--- src/rtl/freq_pkg.sv ---
// Shared types and range-select decoding for the frequency-meter counting stage.
package freq_pkg;

  typedef logic [3:0] bcd_digit_t;

  localparam logic [1:0] RANGE_DIV1    = 2'd0;
  localparam logic [1:0] RANGE_DIV10   = 2'd1;
  localparam logic [1:0] RANGE_DIV100  = 2'd2;
  localparam logic [1:0] RANGE_DIV1000 = 2'd3;

  localparam int PRESCALE_W = 10;

  // Returns N-1 so the prescaler compares directly against its current value.
  function automatic logic [PRESCALE_W-1:0] range_div(input logic [1:0] mode);
    logic [PRESCALE_W-1:0] r_div;
    case (mode)
      RANGE_DIV1:    r_div = 10'd0;
      RANGE_DIV10:   r_div = 10'd9;
      RANGE_DIV100:  r_div = 10'd99;
      RANGE_DIV1000: r_div = 10'd999;
      default:       r_div = 10'd0;
    endcase
    return r_div;
  endfunction

endpackage

--- src/rtl/freq_count_latch_bcd_decade.sv ---
// One decimal decade of the event counter: 0..9 with ripple carry into the next decade.
module bcd_decade
  import freq_pkg::*;
(
  input  logic       clk,
  input  logic       srst,
  input  logic       clr_n,
  input  logic       inc_in,
  output bcd_digit_t digit,
  output logic       carry_out,
  output logic       is_nine
);

  bcd_digit_t r_digit;

  always_ff @(posedge clk) begin
    if (srst || !clr_n) begin
      r_digit <= '0;
    end else if (inc_in) begin
      r_digit <= (r_digit == 4'd9) ? 4'd0 : r_digit + 4'd1;
    end
  end

  assign digit     = r_digit;
  assign is_nine   = (r_digit == 4'd9);
  assign carry_out = is_nine & inc_in;

endmodule

--- src/rtl/freq_count_latch.sv ---
// Gated, prescaled BCD event counter with a transparent/hold readout register.
module freq_count_latch
  import freq_pkg::*;
#(
  parameter int DIGITS      = 6,
  parameter int SYNC_STAGES = 2
) (
  input  logic                  clkCount,
  input  logic                  reset,
  input  logic                  sigIn,
  input  logic                  enable,
  input  logic                  clear,
  input  logic                  latch,
  input  logic [1:0]            testMode,
  output logic [4*DIGITS-1:0]   bcdOut,
  output logic                  overflow,
  output logic                  readyPulse
);

  logic [SYNC_STAGES-1:0] r_sync;
  logic                   r_hist;
  logic [PRESCALE_W-1:0]  r_pre;
  logic                   r_ovf_live;
  logic [4*DIGITS-1:0]    r_bcd;
  logic                   r_ovf;
  logic                   r_prev_latch;
  logic                   r_ready;

  logic                   w_edge;
  logic                   w_gated;
  logic [PRESCALE_W-1:0]  w_div;
  logic                   w_wrap;
  logic                   w_tick;
  logic [DIGITS:0]        w_carry;
  logic [DIGITS-1:0]      w_is_nine;
  logic                   w_all_nine;
  logic [4*DIGITS-1:0]    w_count;
  logic                   w_unused_top_carry;

  always_ff @(posedge clkCount) begin
    if (reset) begin
      r_sync <= '0;
      r_hist <= 1'b0;
    end else begin
      r_sync <= {r_sync[SYNC_STAGES-2:0], sigIn};
      r_hist <= r_sync[SYNC_STAGES-1];
    end
  end

  // A low clear masks the edge so a colliding edge is lost rather than counted.
  assign w_edge  = r_sync[SYNC_STAGES-1] & ~r_hist;
  assign w_gated = w_edge & enable & clear;
  assign w_div   = range_div(testMode);
  assign w_wrap  = (r_pre >= w_div);
  assign w_tick  = w_gated & w_wrap;

  always_ff @(posedge clkCount) begin
    if (reset || !clear) begin
      r_pre <= '0;
    end else if (w_gated) begin
      r_pre <= w_wrap ? '0 : r_pre + 10'd1;
    end
  end

  // Increments are blocked at all-nines so the counter saturates instead of rolling over.
  assign w_carry[0] = w_tick & ~w_all_nine;

  generate
    for (genvar gi = 0; gi < DIGITS; gi++) begin : g_decade
      bcd_decade u_decade (
        .clk       (clkCount),
        .srst      (reset),
        .clr_n     (clear),
        .inc_in    (w_carry[gi]),
        .digit     (w_count[4*gi +: 4]),
        .carry_out (w_carry[gi+1]),
        .is_nine   (w_is_nine[gi])
      );
    end
  endgenerate

  assign w_all_nine         = &w_is_nine;
  assign w_unused_top_carry = w_carry[DIGITS];

  always_ff @(posedge clkCount) begin
    if (reset || !clear) begin
      r_ovf_live <= 1'b0;
    end else if (w_tick && w_all_nine) begin
      r_ovf_live <= 1'b1;
    end
  end

  always_ff @(posedge clkCount) begin
    if (reset) begin
      r_bcd        <= '0;
      r_ovf        <= 1'b0;
      r_prev_latch <= 1'b1;
      r_ready      <= 1'b0;
    end else begin
      if (!latch) begin
        r_bcd <= w_count;
        r_ovf <= r_ovf_live;
      end
      r_prev_latch <= latch;
      r_ready      <= latch & ~r_prev_latch;
    end
  end

  assign bcdOut     = r_bcd;
  assign overflow   = r_ovf;
  assign readyPulse = r_ready;

endmodule

--- config.mk ---
export PLATFORM = asap7
export DESIGN_NAME = freq_count_latch
export DESIGN_NICKNAME = d
export VERILOG_FILES = /design/src/rtl/freq_pkg.sv /design/src/rtl/freq_count_latch_bcd_decade.sv /design/src/rtl/freq_count_latch.sv
export SDC_FILE = /design/constraint.sdc
export NUM_CORES = 1
export LEC_CHECK = 0
export BUFFER_PORTS_ARGS = -buffer_cell BUFx2_ASAP7_75t_R
export CORE_AREA = 1 1 13.5 13.7
export CORNER = TC
export CTS_BUF_LIST = BUFx8_ASAP7_75t_R
export DETAILED_ROUTE_END_ITERATION = 6
export DIE_AREA = 0 0 14.5 14.7
export GPL_ROUTABILITY_DRIVEN = 1
export SLEW_MARGIN = 20
export SYNTH_ARGS = -nofsm -noshare
export SYNTH_HDL_FRONTEND = slang
export SYNTH_SLANG_ARGS = --single-unit
--- constraint.sdc ---
# times in ps, capacitances in fF
create_clock -name clkCount -period 420 [get_ports clkCount]
set_clock_uncertainty 20 [all_clocks]
set_input_delay 84 -clock clkCount [delete_from_list [all_inputs] [get_ports clkCount]]
set_output_delay 84 -clock clkCount [all_outputs]
set_load 1 [all_outputs]
==> impl_metrics.json <==
{
  "critical_path.top_delay_family": "simple AND/OR/NAND/NOR gates",
  "io_pins": 34,
  "synth_top_cell_by_area": "DFFHQNx1",
  "slew_violations": 0,
  "syn_to_final_growth_pct": 12.8,
  "worst_setup_path_start_kind": "flop",
  "synth-warning-count": 1,
  "period_share_pct": 90.0,
  "cts_buffers": 9,
  "synth.top_cell.area_share_pct": 40.1,
  "worstMarginPinSlew_ps": 116,
  "yosysSeqAreaShare_pct": 40.1,
  "ys_seq_elements": 65,
  "clock_path_buffers": 2,
  "dieWidth_um": 14.5,
  "avgViaCountPerCell": 6.55,
  "setup_slack_ps": 42.0,
  "portBuffers": 33,
  "synth.area.top_cells": "DFFHQNx1, OA211x2, NAND2x1, INVx1, AND3x1",
  "routed_wl_um": 842,
  "antenna_cells_inserted": 0,
  "fin_hold_ws_ps": 24.6,
  "num_rows": 46,
  "antenna_left": 0,
  "powerDensity_mw_per_mm2": 6850,
  "fp.dieH_um": 14.7,
  "synth_nets": 384,
  "critPathKind": "flop to flop",
  "synthCells": 376,
  "clkTransAtPathRegs_ps": 15,
  "cp.required_ps": 441,
  "fill_cells": 730,
  "rsz0062_at_grt": "no",
  "status": "complete, no violations",
  "timing.critical_path.cells": "INVx1, OR4x1, OR4x1, OR4x1, NOR3x1, AND5x1, OR3x2",
  "gp_congestion": 0.523,
  "critPathMostFrequentCell": "OR4x1",
  "wire_per_inst_um": 1.68,
  "cts_resized": 0,
  "grt_pass1_vias": 3156,
  "vias": 3286,
  "hold_path_class": "input port to flop",
  "insertion_delay_ps": 53,
  "peakVddDrop_mv": 1.61,
  "cp-end-kind": "flop",
  "p_leak_nw": 47.1,
  "final_cell_mix": "INVx1, DFFHQNx1, NAND2x1, BUFx2, OA211x2",
  "overflow": 0,
  "die-area_um2": 213,
  "finalHoldViolations": 0,
  "cp_max_fo": 6,
  "setup_viol": 0,
  "grt_pass1_wl_mm": 1.44,
  "maxCapViolCount": 0,
  "slowest_stage": "DFFHQNx1",
  "multiInputGateArea_um2": 23.9,
  "fmax_mhz": 2650,
  "cts.htree.levels": 3,
  "netlist_area_um2": 47.3,
  "root_buffer": "BUFx8",
  "register_area_um2": 19.0,
  "grt_usage_pct": 5.20,
  "dr.first_iter.drc_count": 89,
  "cp.buffers_inverters": 1,
  "coreArea_um2": 155,
  "setup_tns_ps": 0,
  "postCtsSetupBuffers": 0,
  "dp_hpwl_um": 605,
  "final_nets": 413,
  "start_util_pct": 30.5,
  "cp_slowest_stage_delay_ps": 65,
  "critPathArrivalTime_ps": 399,
  "yosysUniqueCellTypes": 35,
  "syn_area_per_cell_um2": 0.126,
  "cts_tree": "built",
  "cts.sinks": 65,
  "drtPass1Iterations": 3,
  "grt_max_degree": 34,
  "holdBufCountCts": 0,
  "drive_gt1_share_pct": 32.9,
  "pre_cts_slack_ps": 35.3,
  "drc": 0,
  "slew_headroom_pct": 63.8,
  "fin_crit_ps": 378
}
==> power breakdown <==
| group | switching (W) | leakage, nW | internal, W |
|---|---|---|---|
| logic | 0.0000129 | 30.1 | 0.0000118 |
| clock network | 0.0000664 | 2.64 | 0.0000837 |
| registers | 0.00000262 | 14.4 | 0.000188 |
| total | 0.0000819 | 47.1 | 0.000284 |
==> sequential cells by signal, indices dropped and copies added, names as in the netlist <==
| signal | count |
|---|---|
| g_decade.u_decade.digit | 24 |
| r_hist | 1 |
| overflow | 1 |
| r_sync | 2 |
| r_pre | 10 |
| r_ovf_live | 1 |
| readyPulse | 1 |
| r_prev_latch | 1 |
| bcdOut | 24 |
==> cell usage after synthesis, drive strengths merged <==
| cell | n |
|---|---|
| OR5 | 6 |
| AO32 | 3 |
| OR3 | 16 |
| OAI21 | 7 |
| AND4 | 13 |
| OR2 | 6 |
| BUF | 20 |
| AO31 | 2 |
| NOR3 | 2 |
| AOI211 | 3 |
| AND2 | 15 |
| OA21 | 14 |
| NOR2 | 6 |
| AOI21 | 1 |
| INV | 63 |
| AND5 | 6 |
| XOR2 | 1 |
| OA211 | 31 |
| OR4 | 11 |
| AND3 | 30 |
| DFFHQN | 65 |
| AO21 | 13 |
| OA31 | 3 |
| NAND2 | 35 |
| XNOR2 | 4 |
==> cells by family (layout without fill, tap and decap cells) <==
family,Yosys count,in the layout,synth area share [%]
AO/OA/AOI/OAI,77,77,19.3
buffers and inverters,83,117,9.34
XOR/XNOR,5,5,1.73
AND/OR/NAND/NOR,146,146,29.6
flip-flops,65,65,40.1
==> final timing paths <==
check	start	end	slack [ps]	depth (start not counted)
max reg2reg	g_decade[1].u_decade.digit[1]	g_decade[4].u_decade.digit[3]	42	7
min	reset	r_hist	25	2
min reg2reg	r_sync[0]	r_sync[1]	30	1
max	g_decade[1].u_decade.digit[1]	g_decade[4].u_decade.digit[3]	42	7
==> area by class of cell <==
| cell class | instances | share of cell area (%) |
|---|---|---|
| multi-input combinational | 228 | 44.9 |
| sequential | 65 | 35.5 |
| timing repair buffer | 38 | 5.54 |
| inverter | 63 | 5.19 |
| tap | 92 | 5.03 |
| clock buffer | 10 | 3.28 |
| clock inverter | 6 | 0.601 |
==> stage by stage <==
step                util, %  instances  power (W)  cell area [µm²]
CTS                    34.5        502   0.000368             53.4
detailed placement     33.1        486   0.000221             51.3
global placement       33.1        486   0.000221             51.3
floorplan                 -        376   0.000215             47.3
global route           34.5        502   0.000376             53.4
finish                 34.5        502   0.000366             53.4
==> metal layers <==
| metal | vias up | share of wire (%) | wire [µm] | GRT usage [%] |
|---|---|---|---|---|
| M1 | 1359 | - | - | - |
| M2 | 1763 | 41 | 347 | 11.2 |
| M3 | 132 | 48 | 407 | 10.1 |
| M4 | 32 | 6.5 | 55 | 2.05 |
| M5 | 0 | 3.8 | 32 | 2.03 |
| M6 | 0 | 0 | 0 | 0 |
| M7 | - | 0 | 0 | 0 |
Note: power is estimated with default switching activity, not from simulation.
